==> config.mk <==
export PLATFORM = ihp-sg13g2
export DESIGN_NAME = regfile_wb_ctrl
export DESIGN_NICKNAME = d
export VERILOG_FILES = /design/src/rtl/regfile_ctrl_pkg.sv /design/src/rtl/rf_scoreboard.sv /design/src/rtl/regfile_wb_ctrl.sv
export SDC_FILE = /design/constraint.sdc
export NUM_CORES = 1
export LEC_CHECK = 0
export ABC_AREA = 1
export BUFFER_PORTS_ARGS = -buffer_cell sg13g2_buf_4
export CAP_MARGIN = 0
export CELL_PAD_IN_SITES_DETAIL_PLACEMENT = 2
export CELL_PAD_IN_SITES_GLOBAL_PLACEMENT = 2
export CORE_MARGIN = 24
export CORE_UTILIZATION = 29
export CTS_BUF_LIST = sg13g2_buf_8
export DETAILED_ROUTE_END_ITERATION = 8
export GPL_TIMING_DRIVEN = 0
export HOLD_SLACK_MARGIN = 0.15
export PLACE_DENSITY_LB_ADDON = 0.1
export SYNTH_ARGS = -nofsm -noshare
export SYNTH_HDL_FRONTEND = slang
export SYNTH_SLANG_ARGS = --single-unit
==> constraint.sdc <==
create_clock -name clk_i -period 1.3 [get_ports clk_i]
set_input_delay 0.26 -clock clk_i [delete_from_list [all_inputs] [get_ports clk_i]]
set_output_delay 0.26 -clock clk_i [all_outputs]
set_load 0.005 [all_outputs]
==> src/rtl/regfile_ctrl_pkg.sv <==
// Shared types and sizing for the register-file write-back controller.
package regfile_ctrl_pkg;

    localparam int unsigned NUM_REGS   = 32;
    localparam int unsigned ADDR_W     = $clog2(NUM_REGS);
    localparam int unsigned DATA_W     = 32;
    // Consecutive ALU losses tolerated before the ALU is force-granted.
    localparam int unsigned STARVE_MAX = 3;
    localparam int unsigned STARVE_W   = $clog2(STARVE_MAX + 1);

    typedef logic [ADDR_W-1:0] reg_addr_t;
    typedef logic [DATA_W-1:0] reg_data_t;

    typedef struct packed {
        reg_addr_t rd;
        reg_data_t data;
    } wb_req_t;

    typedef enum logic [1:0] {
        GntNone,
        GntAlu,
        GntLsu
    } gnt_e;

endpackage

==> src/rtl/rf_scoreboard.sv <==
// Pending-write scoreboard: one busy bit per register plus the issue hazard compare.
module rf_scoreboard
    import regfile_ctrl_pkg::*;
(
    input  logic                clk_i,
    input  logic                rst_i,
    input  logic                iss_valid_i,
    input  logic                iss_wb_i,
    input  reg_addr_t           iss_rd_i,
    input  reg_addr_t           iss_rs1_i,
    input  reg_addr_t           iss_rs2_i,
    output logic                iss_stall_o,
    input  logic                clr_en_i,
    input  reg_addr_t           clr_addr_i,
    output logic [NUM_REGS-1:0] busy_o
);

    logic [NUM_REGS-1:0] busy_q, busy_d;
    logic                set_en;

    // Hazard detect and reservation of the destination on a successful issue.
    always_comb begin
        iss_stall_o = iss_valid_i &
                      (busy_q[iss_rs1_i] | busy_q[iss_rs2_i] | (iss_wb_i & busy_q[iss_rd_i]));
        set_en      = iss_valid_i & ~iss_stall_o & iss_wb_i & (iss_rd_i != '0);
    end

    // Next busy vector: clear first so a same-cycle reservation of that register wins.
    always_comb begin
        busy_d = busy_q;
        if (clr_en_i) begin
            busy_d[clr_addr_i] = 1'b0;
        end
        if (set_en) begin
            busy_d[iss_rd_i] = 1'b1;
        end
        busy_d[0] = 1'b0;
    end

    // Busy register with synchronous reset.
    always_ff @(posedge clk_i) begin
        if (rst_i) begin
            busy_q <= '0;
        end else begin
            busy_q <= busy_d;
        end
    end

    assign busy_o = busy_q;

endmodule

==> src/rtl/regfile_wb_ctrl.sv <==
// Write-back controller: arbitrates ALU/LSU onto the single regfile write port,
// registers the write, and tracks pending destinations to stall hazardous issue.
module regfile_wb_ctrl
    import regfile_ctrl_pkg::*;
(
    input  logic                clk_i,
    input  logic                rst_i,
    input  logic                iss_valid_i,
    input  logic                iss_wb_i,
    input  logic [ADDR_W-1:0]   iss_rd_i,
    input  logic [ADDR_W-1:0]   iss_rs1_i,
    input  logic [ADDR_W-1:0]   iss_rs2_i,
    output logic                iss_stall_o,
    input  logic                alu_valid_i,
    input  logic [ADDR_W-1:0]   alu_rd_i,
    input  logic [DATA_W-1:0]   alu_data_i,
    output logic                alu_ready_o,
    input  logic                lsu_valid_i,
    input  logic [ADDR_W-1:0]   lsu_rd_i,
    input  logic [DATA_W-1:0]   lsu_data_i,
    output logic                lsu_ready_o,
    output logic                reg_wr_en_o,
    output logic [ADDR_W-1:0]   rd_addr_o,
    output logic [DATA_W-1:0]   wr_data_o,
    output logic [NUM_REGS-1:0] busy_o
);

    localparam logic [STARVE_W-1:0] StarveLimit = STARVE_W'(STARVE_MAX);

    gnt_e                gnt;
    wb_req_t             alu_req, lsu_req, sel_req;
    logic [STARVE_W-1:0] starve_q, starve_d;
    logic                wr_en_q, wr_en_d;
    wb_req_t             out_q, out_d;

    assign alu_req = '{rd: alu_rd_i, data: alu_data_i};
    assign lsu_req = '{rd: lsu_rd_i, data: lsu_data_i};

    // Arbiter: LSU has priority except when the ALU has lost StarveLimit times in a row.
    always_comb begin
        gnt = GntNone;
        if (alu_valid_i && (!lsu_valid_i || starve_q == StarveLimit)) begin
            gnt = GntAlu;
        end else if (lsu_valid_i) begin
            gnt = GntLsu;
        end
    end

    assign alu_ready_o = (gnt == GntAlu);
    assign lsu_ready_o = (gnt == GntLsu);

    // Starvation counter and write-port register next state.
    always_comb begin
        starve_d = starve_q;
        wr_en_d  = 1'b0;
        out_d    = out_q;
        sel_req  = '0;
        unique case (gnt)
            GntAlu: begin
                sel_req  = alu_req;
                starve_d = '0;
            end
            GntLsu: begin
                sel_req = lsu_req;
                if (alu_valid_i && starve_q != StarveLimit) begin
                    starve_d = starve_q + STARVE_W'(1);
                end
            end
            default: ;
        endcase
        // x0 writes are accepted but never reach the regfile.
        if (gnt != GntNone && sel_req.rd != '0) begin
            wr_en_d = 1'b1;
            out_d   = sel_req;
        end
    end

    // State registers with synchronous reset; a grant in flight is dropped.
    always_ff @(posedge clk_i) begin
        if (rst_i) begin
            starve_q <= '0;
            wr_en_q  <= 1'b0;
            out_q    <= '0;
        end else begin
            starve_q <= starve_d;
            wr_en_q  <= wr_en_d;
            out_q    <= out_d;
        end
    end

    assign reg_wr_en_o = wr_en_q;
    assign rd_addr_o   = out_q.rd;
    assign wr_data_o   = out_q.data;

    // The registered write clears the busy bit, so it is low two cycles after the grant.
    rf_scoreboard u_scoreboard (
        .clk_i       (clk_i),
        .rst_i       (rst_i),
        .iss_valid_i (iss_valid_i),
        .iss_wb_i    (iss_wb_i),
        .iss_rd_i    (iss_rd_i),
        .iss_rs1_i   (iss_rs1_i),
        .iss_rs2_i   (iss_rs2_i),
        .iss_stall_o (iss_stall_o),
        .clr_en_i    (wr_en_q),
        .clr_addr_i  (out_q.rd),
        .busy_o      (busy_o)
    );

    // Protocol check: a write-back must target a register that issue reserved.
    always_ff @(posedge clk_i) begin
        if (!rst_i && gnt != GntNone && sel_req.rd != '0) begin
            assert (busy_o[sel_req.rd])
            else $error("regfile_wb_ctrl: write-back to non-busy register x%0d", sel_req.rd);
        end
    end

endmodule

==> results of run 1 <==
[Yosys cell counts (2+ instances only)]
| cell type | n | area, sq um |
|---|---|---|
| dfrbpq_1 | 71 | 3480 |
| nor2b_1 | 3 | 27.2 |
| buf_1 | 20 | 145 |
| nor2_2 | 18 | 196 |
| a22oi_1 | 37 | 401 |
| inv_4 | 3 | 32.7 |
| buf_2 | 14 | 127 |
| nor2_1 | 47 | 341 |
| nand2b_1 | 2 | 18.1 |
| nand2_2 | 19 | 207 |
| buf_4 | 7 | 102 |
| buf_8 | 15 | 354 |
| inv_2 | 4 | 29.0 |
| nand2_1 | 92 | 668 |
| a21oi_1 | 76 | 689 |
| o21ai_1 | 69 | 626 |
| nand4_1 | 31 | 337 |
| nand3_1 | 74 | 671 |
| nor3_1 | 2 | 18.1 |
| inv_1 | 46 | 250 |
[report_power, final]
group | internal, W | switching (W)
sequential | 0.00308 | 0.0000550
combinational | 0.000731 | 0.000574
clock | 0.000972 | 0.000668
[metal layers]
metal	GRT usage	vias to the layer above	wire, microns	share of wire
Metal2	0.243	2760	20100	0.56
Metal3	0.143	91	14700	0.41
Metal5	0	-	0	0
Metal4	0.00350	0	834	0.023
Metal1	-	3004	-	-
[through the flow]
stage	util	instances
2_1_floorplan	-	728
3_3_place_gp	0.394	887
3_5_place_dp	0.404	928
4_1_cts	0.470	1011
5_1_grt	0.499	1039
6_report	0.499	1039
[sequential cells by signal (all words and copies together) (netlist names)]
| signal | count |
|---|---|
| rd_addr_o | 5 |
| reg_wr_en_o | 1 |
| starve_q | 2 |
| u_scoreboard.busy_o | 31 |
| wr_data_o | 32 |
[area by class of cell]
class,count,area share
multi-input combinational,474,0.305
timing repair buffer,287,0.295
sequential,71,0.239
buffer,55,0.0694
tie,72,0.0354
clock buffer,17,0.0271
inverter,54,0.0262
clock inverter,9,0.00332
[worst max-delay path: stages]
cell	delay (ns)
buf_16	0.06
buf_16	0.07
buf_16	0.07
nor2_2	0.15
nand2_2	0.09
nand2_2	0.04
nor2_2	0.04
nor2_2	0.06
nor2_2	0.05
nand2_2	0.04
nor2_2	0.03
nor2b_1	0.07
nor2_2	0.06
buf_8	0.08
buf_16	0.07
a21oi_2	0.08
buf_8	0.09
[path summary, 6_finish.rpt]
kind	startpoint	endpoint	slack, ns	cells past startpoint
hold / removal	alu_data_i[24]	wr_data_o[24]$_SDFFE_PP0P_	0.25	3
setup / recovery	iss_rd_i[0]	iss_stall_o	-0.35	17
hold reg to reg	wr_data_o[12]$_SDFFE_PP0P_	wr_data_o[12]$_SDFFE_PP0P_	0.34	2
setup reg to reg	starve_q[0]$_SDFFE_PP0P_	wr_data_o[1]$_SDFFE_PP0P_	-0.27	14
[kinds of logic after synthesis]
kind of cell           after synthesis  share of synthesized area
AOI/OAI and AO/OA                  183                      0.196
and+or+nand+nor                    291                      0.285
other                                2                    0.00164
buffers and inverters              111                      0.125
DFF                                 71                      0.393
[repair_timing]
action                                  in CTS  in global routing
gates resized for setup                    155                102
pin swaps                                   32                 57
hold buffers                                 0                  0
setup buffers                               58                 40
endpoints found under the setup margin      72                 74
==> results.sh, run 1 <==
export IMPL_status="finished with violations"
export IMPL_violations="fanout limit, setup timing"
export IMPL_synth_area_sq_um=8850
export IMPL_cts_buffers=17
export IMPL_worst_setup_path_end_kind="output pin"
export IMPL_grt_pass1_vias=6381
export IMPL_synth_ff_type="dfrbpq_1"
export IMPL_finalHoldViolations=0
export IMPL_core_area_sq_um=29600
export IMPL_ys_types=28
export IMPL_cap_violations=0
export IMPL_vdd_drop_max_uv=8340
export IMPL_clk_pin_slew_ns=0.03
export IMPL_clkSinkCount=71
export IMPL_fill_cells=1903
export IMPL_initial_core_util=0.299
export IMPL_cp_max_fo=4
export IMPL_finalInstanceArea_sq_um=14800
export IMPL_syn_inst=658
export IMPL_routabilityCongestion=0.573
export IMPL_clockRootBuffer="buf_8"
export IMPL_multiInputGateArea_sq_um=4500
export IMPL_layout_common_cells="173 x buf_4, 90 x buf_1, 74 x nand3_1"
export IMPL_drv_fanout=1
export IMPL_insertion_delay_ns=0.23
export IMPL_fp_dieH_microns=223
export IMPL_dpl_worst_slack_ns=-1.04
export IMPL_ys_ff_latch=71
export IMPL_cts_buffer_depth=2
export IMPL_grt_setup_unrepaired="yes"
export IMPL_hpwl_microns=27200
export IMPL_power_density_nw_per_um2=412
export IMPL_period_needed_ns=1.65
export IMPL_mostFrequentLayoutCell="buf_4"
export IMPL_drt_wl_total_microns=35700
export IMPL_holdWs_ns=0.250
export IMPL_antenna_found_initial=0
export IMPL_required_ns=1.04
export IMPL_startpoint_type="input port"
export IMPL_numPortBuffers=159
export IMPL_grt_pass1_wl_microns=50900
export IMPL_max_slew_margin_rel=0.864
export IMPL_worst_hold_path_type="input port to flip-flop"
export IMPL_fmax_mhz=606
export IMPL_drc=0
export IMPL_via_per_inst=5.64
export IMPL_yosysSeqAreaShare=0.393
export IMPL_syn_area_per_cell_sq_um=13.4
export IMPL_post_route_period_util=1.27
export IMPL_tightest_slew_ns=0.340
export IMPL_n_antenna_cell=0
export IMPL_final_antenna_net_count=0
export IMPL_setup_worst_path_class="input port to output pin"
export IMPL_cts_tree="done"
export IMPL_leakagePower_nw=1050
export IMPL_dpl_cell_area_sq_um=12000
export IMPL_dieArea_sq_um=49600
export IMPL_grt_overflow=0
export IMPL_final_nets=1127
export IMPL_finalMaxSlewViolations=0
export IMPL_htreeDepth=4
export IMPL_num_rows=45
export IMPL_ios=168
export IMPL_setup_viol=71
export IMPL_crit_arrival_ns=1.39
export IMPL_worst_slack_ns=-0.351
export IMPL_yosys_warnings=1
export IMPL_drt_iter0_drc=275
export IMPL_drive_above_1_share=0.397
export IMPL_grtUsageTotal=0.0944
export IMPL_grt_max_degree=17
export IMPL_firstDrtPassIters=4
export IMPL_die_w_microns=223
export IMPL_skew_ns=0.00606
export IMPL_vias=5855
export IMPL_post_drt_wl_per_cell_microns=34.3
export IMPL_finalSetupTns_ns=-14.73
export IMPL_seqCellArea_sq_um=3530
export IMPL_syn2layout_area_growth_pct=67.0
export IMPL_tap_cells=0
export IMPL_total_power_w=0.00608
Power figures use the tool's default switching activity.
==> run 2: changes to the inputs <==
--- a/config.mk
+++ b/config.mk
@@ -16,7 +16,7 @@
 export DETAILED_ROUTE_END_ITERATION = 8
 export GPL_TIMING_DRIVEN = 0
 export HOLD_SLACK_MARGIN = 0.15
-export PLACE_DENSITY_LB_ADDON = 0.1
+export PLACE_DENSITY_LB_ADDON = 0.25
 export SYNTH_ARGS = -nofsm -noshare
 export SYNTH_HDL_FRONTEND = slang
 export SYNTH_SLANG_ARGS = --single-unit
==> results.sh, run 2 (synthesis gave the netlist of run 1 again) <==
export IMPL_final_nets=1118
export IMPL_via_per_inst=5.89
export IMPL_firstDrtPassIters=4
export IMPL_setup_worst_path_class="input port to output pin"
export IMPL_die_w_microns=223
export IMPL_ios=168
export IMPL_grtUsageTotal=0.0995
export IMPL_num_rows=45
export IMPL_drc=0
export IMPL_numPortBuffers=159
export IMPL_initial_core_util=0.299
export IMPL_final_antenna_net_count=0
export IMPL_finalMaxSlewViolations=0
export IMPL_path_common_cell="nor2_2"
export IMPL_clockRootBuffer="buf_8"
export IMPL_dpl_worst_slack_ns=-1.03
export IMPL_cp_depth=17
export IMPL_drive_above_1_share=0.386
export IMPL_startpoint_type="input port"
export IMPL_cts_buffer_depth=2
export IMPL_required_ns=1.04
export IMPL_fill_cells=1911
export IMPL_drv_fanout=1
export IMPL_period_needed_ns=1.65
export IMPL_routabilityCongestion=0.594
export IMPL_antenna_found_initial=0
export IMPL_cp_top_family="simple AND/OR/NAND/NOR gates"
export IMPL_post_drt_wl_per_cell_microns=35.9
export IMPL_reg2reg_from="starve_q[0]$_SDFFE_PP0P_"
export IMPL_cts_tree="done"
export IMPL_drt_iter0_drc=442
export IMPL_wl_metal4_microns=934
export IMPL_violations="fanout limit, setup timing"
export IMPL_dieArea_sq_um=49600
export IMPL_rr_endpoint="wr_data_o[13]$_SDFFE_PP0P_"
export IMPL_syn2layout_area_growth_pct=66.6
export IMPL_max_slew_margin_rel=0.870
export IMPL_mostFrequentLayoutCell="buf_4"
export IMPL_leakagePower_nw=1050
export IMPL_hpwl_microns=27700
export IMPL_dp_cells=930
export IMPL_routed_top_layer="Metal4"
export IMPL_critPathLaunch="iss_rd_i[0]"
export IMPL_crit_chain="buf_16 > buf_8 > buf_16 > nor2_2 > nand2_1 > nand2_1 > nor2_2 > nor2_2 > nor2_2 > nand2_2 > nor2_2 > nor2b_1 > nor2_2 > buf_8 > buf_16 > a21oi_2 > buf_8"
export IMPL_r2r_cells=14
export IMPL_grt_setup_unrepaired="yes"
export IMPL_status="finished with violations"
export IMPL_finalSetupTns_ns=-12.16
export IMPL_critPathBufInv=6
export IMPL_r2r_setup_slack_ns=-0.25
export IMPL_grt_pass1_vias=6637
export IMPL_wirelength_metal2_microns=19800
export IMPL_post_route_period_util=1.27
export IMPL_finalNonFillerCells=1030
export IMPL_worst_setup_path_end_kind="output pin"
export IMPL_htreeDepth=4
export IMPL_setup_viol=70
export IMPL_clkSinkCount=71
export IMPL_clk_pin_slew_ns=0.03
export IMPL_power_density_nw_per_um2=417
export IMPL_skew_ns=0.00683
export IMPL_endpoint="iss_stall_o"
export IMPL_cap_violations=0
export IMPL_grt_max_degree=17
export IMPL_cp_slowest_cell="nor2_2"
export IMPL_core_area_sq_um=29600
export IMPL_fp_dieH_microns=223
export IMPL_n_antenna_cell=0
export IMPL_holdBufCountCts=0
export IMPL_min_from="alu_valid_i"
export IMPL_total_power_w=0.00615
export IMPL_insertion_delay_ns=0.24
export IMPL_cp_max_fo=4
export IMPL_vdd_drop_max_uv=7780
export IMPL_cts_buffers=17
export IMPL_crit_arrival_ns=1.39
export IMPL_drt_wl_total_microns=37000
export IMPL_tap_cells=0
export IMPL_worst_slack_ns=-0.353
export IMPL_grt_overflow=0
export IMPL_grt_pass1_wl_microns=53600
export IMPL_tightest_slew_ns=0.325
export IMPL_slowest_delay_ns=0.13
export IMPL_fmax_mhz=605
export IMPL_finalHoldViolations=0
export IMPL_largest_register_ffs=32
export IMPL_layout_common_cells="167 x buf_4, 81 x buf_1, 78 x nand2_1"
export IMPL_vias=6064
export IMPL_worst_hold_path_type="input port to flip-flop"
export IMPL_wl_metal3_microns=16200
-- run 2: cell types whose count changed in the layout (fill, tap and decap cells not counted), sizes merged --
cell | previous run | this run
buf | 359 | 350
-- run 2: layout make-up --
cell class	instances	area [sq um]	area share
plain buffers	55	1070	0.0724
tie cells	72	523	0.0354
flip-flops and latches	71	3530	0.240
clock inverters	9	49.0	0.00332
inverters	54	367	0.0249
multi-input cells	474	4460	0.302
repair buffers	278	4350	0.295
clock buffers	17	401	0.0272
-- run 2: power by group --
| part | internal, W | switching [W] |
|---|---|---|
| registers | 0.00308 | 0.0000570 |
| logic | 0.000747 | 0.000594 |
| clock network | 0.000973 | 0.000699 |
| total | 0.00480 | 0.00135 |
-- run 2: tightest hold or removal path, delay by kind of cell --
kind                   cells  cell delay [ns]
buffers and inverters      1             0.06
and+or+nand+nor            1             0.03
AOI/OAI and AO/OA          1             0.07
-- run 2: layer usage --
layer,vias up,GRT usage
Metal4,0,0.0000897
Metal1,2984,-
Metal2,2959,0.253
Metal5,-,0
Metal3,121,0.155
-- run 2: how the worst min path moves through the flow --
stage               slack, ns                        to  depth (start not counted)
floorplan                0.26  starve_q[0]$_SDFFE_PP0P_                          2
global placement         0.28  starve_q[0]$_SDFFE_PP0P_                          2
detailed placement       0.30  starve_q[0]$_SDFFE_PP0P_                          2
CTS                      0.21  starve_q[0]$_SDFFE_PP0P_                          3
global route             0.22  starve_q[0]$_SDFFE_PP0P_                          3
finish                   0.22  starve_q[0]$_SDFFE_PP0P_                          3
-- run 2: through the flow --
stage | instance area (sq um) | utilization | hold WS [ns]
after floorplan | 9360 | - | 0.265
after global placement | 11700 | 0.394 | 0.279
after detailed placement | 12000 | 0.404 | 0.300
after CTS | 14500 | 0.490 | 0.214
after global routing | 14700 | 0.497 | 0.225
final | 14700 | 0.497 | 0.220
-- run 2: timing repair --
item / in CTS / in global routing
setup endpoints to repair: 73 / 74
resized for setup: 207 / 60
hold endpoints to repair: 0 / 0
setup buffers: 71 / 27
pin swaps: 45 / 36
==> run 3: changes to the inputs <==
--- a/config.mk
+++ b/config.mk
@@ -10,6 +10,7 @@
 export CAP_MARGIN = 0
 export CELL_PAD_IN_SITES_DETAIL_PLACEMENT = 2
 export CELL_PAD_IN_SITES_GLOBAL_PLACEMENT = 2
+export CORE_ASPECT_RATIO = 0.5
 export CORE_MARGIN = 24
 export CORE_UTILIZATION = 29
 export CTS_BUF_LIST = sg13g2_buf_8
==> constraint.sdc (replaced) <==
create_clock -name clk_i -period 1.3 [get_ports clk_i]
set_input_delay 0.39 -clock clk_i [delete_from_list [all_inputs] [get_ports clk_i]]
set_output_delay 0.39 -clock clk_i [all_outputs]
set_load 0.005 [all_outputs]
==> results.sh, run 3 (synthesis gave the netlist of run 1 again) <==
export IMPL_holdPathStages=2
export IMPL_insertion_delay_ns=0.23
export IMPL_clockRootBuffer="buf_8"
export IMPL_drt_iter0_drc=411
export IMPL_r2r_setup_slack_ns=-0.42
export IMPL_routabilityCongestion=0.508
export IMPL_drive_above_1_share=0.353
export IMPL_wirelength_metal2_microns=22300
export IMPL_dieArea_sq_um=50600
export IMPL_vdd_drop_max_uv=5920
export IMPL_cts_tree="done"
export IMPL_firstDrtPassIters=4
export IMPL_startpoint_type="input port"
export IMPL_mostFrequentLayoutCell="buf_4"
export IMPL_worst_hold_path_type="flip-flop to flip-flop"
export IMPL_reg2reg_from="starve_q[0]$_SDFFE_PP0P_"
export IMPL_clk_pin_slew_ns=0.03
export IMPL_seqCellArea_sq_um=3480
export IMPL_leakagePower_nw=1060
export IMPL_critPathLaunch="iss_rd_i[0]"
export IMPL_drv_fanout=1
export IMPL_fp_dieH_microns=172
export IMPL_antenna_found_initial=0
export IMPL_grt_setup_unrepaired="yes"
export IMPL_drt_wl_total_microns=37400
export IMPL_fmax_mhz=523
export IMPL_grtUsageTotal=0.0978
export IMPL_endpoint="iss_stall_o"
export IMPL_initial_core_util=0.296
export IMPL_clkSinkCount=71
export IMPL_status="finished with violations"
export IMPL_grt_pass1_vias=6735
export IMPL_wl_metal4_microns=1060
export IMPL_grt_overflow=0
export IMPL_finalHoldViolations=0
export IMPL_holdBufCountCts=0
export IMPL_fill_cells=1955
export IMPL_htreeDepth=4
export IMPL_syn2layout_area_growth_pct=66.0
export IMPL_routed_top_layer="Metal4"
export IMPL_post_route_period_util=1.47
export IMPL_layout_common_cells="166 x buf_4, 89 x buf_1, 77 x nand2_1"
export IMPL_wl_metal3_microns=14100
export IMPL_finalSetupTns_ns=-27.83
export IMPL_max_slew_margin_rel=0.861
export IMPL_finalMaxSlewViolations=0
export IMPL_power_density_nw_per_um2=417
export IMPL_total_power_w=0.00612
export IMPL_worst_setup_path_end_kind="output pin"
export IMPL_drc=0
export IMPL_final_antenna_net_count=0
export IMPL_required_ns=0.91
export IMPL_vias=6123
export IMPL_rr_endpoint="wr_data_o[6]$_SDFFE_PP0P_"
export IMPL_numPortBuffers=159
export IMPL_worst_slack_ns=-0.612
export IMPL_cts_buffer_depth=2
export IMPL_ios=168
export IMPL_setup_viol=72
export IMPL_skew_ns=0.00877
export IMPL_cap_violations=0
export IMPL_cts_buffers=17
export IMPL_violations="fanout limit, setup timing"
export IMPL_grt_max_degree=17
export IMPL_tap_cells=0
export IMPL_largest_register_ffs=32
export IMPL_multiInputGateArea_sq_um=4470
export IMPL_die_w_microns=295
export IMPL_num_rows=32
export IMPL_period_needed_ns=1.91
export IMPL_hpwl_microns=26900
export IMPL_setup_worst_path_class="input port to output pin"
export IMPL_crit_arrival_ns=1.52
export IMPL_r2r_cells=15
export IMPL_tightest_slew_ns=0.348
export IMPL_n_antenna_cell=0
export IMPL_grt_pass1_wl_microns=54700
export IMPL_final_nets=1124
export IMPL_via_per_inst=5.91
export IMPL_core_area_sq_um=29800
export IMPL_post_drt_wl_per_cell_microns=36.1
export IMPL_cp_max_fo=8
[run 3: changes by cell type in the layout (fill, tap and decap cells not counted), moves of 2 or more]
cell | previous run | this run
a21oi_1 | 53 | 51
dfrbpq_2 | 29 | 3
inv_1 | 47 | 54
buf_1 | 81 | 89
inv_8 | 3 | 1
inv_2 | 10 | 4
dfrbpq_1 | 42 | 68
a21oi_2 | 24 | 26
[run 3: metal layers]
layer / vias to the layer above / GRT usage
Metal2: 2995 / 0.271
Metal5: - / 0
Metal1: 2999 / -
Metal4: 0 / 0.00618
Metal3: 129 / 0.131
[run 3: power breakdown]
| group | internal, W | switching (W) | total (W) |
|---|---|---|---|
| Combinational | 0.000732 | 0.000596 | 0.00133 |
| Sequential | 0.00308 | 0.0000535 | 0.00313 |
| Clock | 0.000972 | 0.000690 | 0.00166 |
[run 3: through the flow]
step / cell area, sq um / setup WS (ns) / std cells / hold slack (ns) / utilization
after floorplan: 9570 / -0.302 / 728 / 0.274 / -
after global placement: 11900 / -0.623 / 887 / 0.288 / 0.398
after detailed placement: 12200 / -1.22 / 930 / 0.298 / 0.409
after CTS: 14400 / -0.581 / 1040 / 0.331 / 0.483
after global routing: 14700 / -0.674 / 1036 / 0.356 / 0.492
final: 14700 / -0.612 / 1036 / 0.333 / 0.492
[run 3: layout make-up]
type,count,area share
multi-input cells,474,0.305
repair buffers,285,0.301
flip-flops and latches,71,0.237
plain buffers,54,0.0669
tie cells,72,0.0356
clock buffers,17,0.0273
inverters,54,0.0245
clock inverters,9,0.00333
[run 3: worst min path at each step]
stage               slack, ns                                from                                 end
floorplan                0.27            starve_q[0]$_SDFFE_PP0P_            starve_q[0]$_SDFFE_PP0P_
global placement         0.29            starve_q[0]$_SDFFE_PP0P_            starve_q[0]$_SDFFE_PP0P_
detailed placement       0.30            starve_q[0]$_SDFFE_PP0P_            starve_q[0]$_SDFFE_PP0P_
CTS                      0.33  u_scoreboard.busy_o[22]$_SDFF_PP0_  u_scoreboard.busy_o[22]$_SDFF_PP0_
global route             0.36                      alu_data_i[17]          wr_data_o[17]$_SDFFE_PP0P_
finish                   0.33  u_scoreboard.busy_o[22]$_SDFF_PP0_  u_scoreboard.busy_o[22]$_SDFF_PP0_
[run 3: timing repair]
action | 4_1_cts | 5_1_grt
gates resized for setup | 142 | 52
setup endpoints to repair | 72 | 74
setup buffers | 116 | 28
pin swaps | 38 | 28
[run 3: critical path, cell delays in order]
cell,delay [ns]
buf_16,0.06
inv_4,0.05
nor2_2,0.06
buf_8,0.09
nand2_1,0.04
nand2_1,0.07
nor2_2,0.10
nor2_2,0.06
nor2_2,0.07
nand2_2,0.06
nor2_2,0.06
nor2b_1,0.04
nor2_2,0.08
buf_8,0.09
buf_16,0.07
a21oi_2,0.05
buf_8,0.08
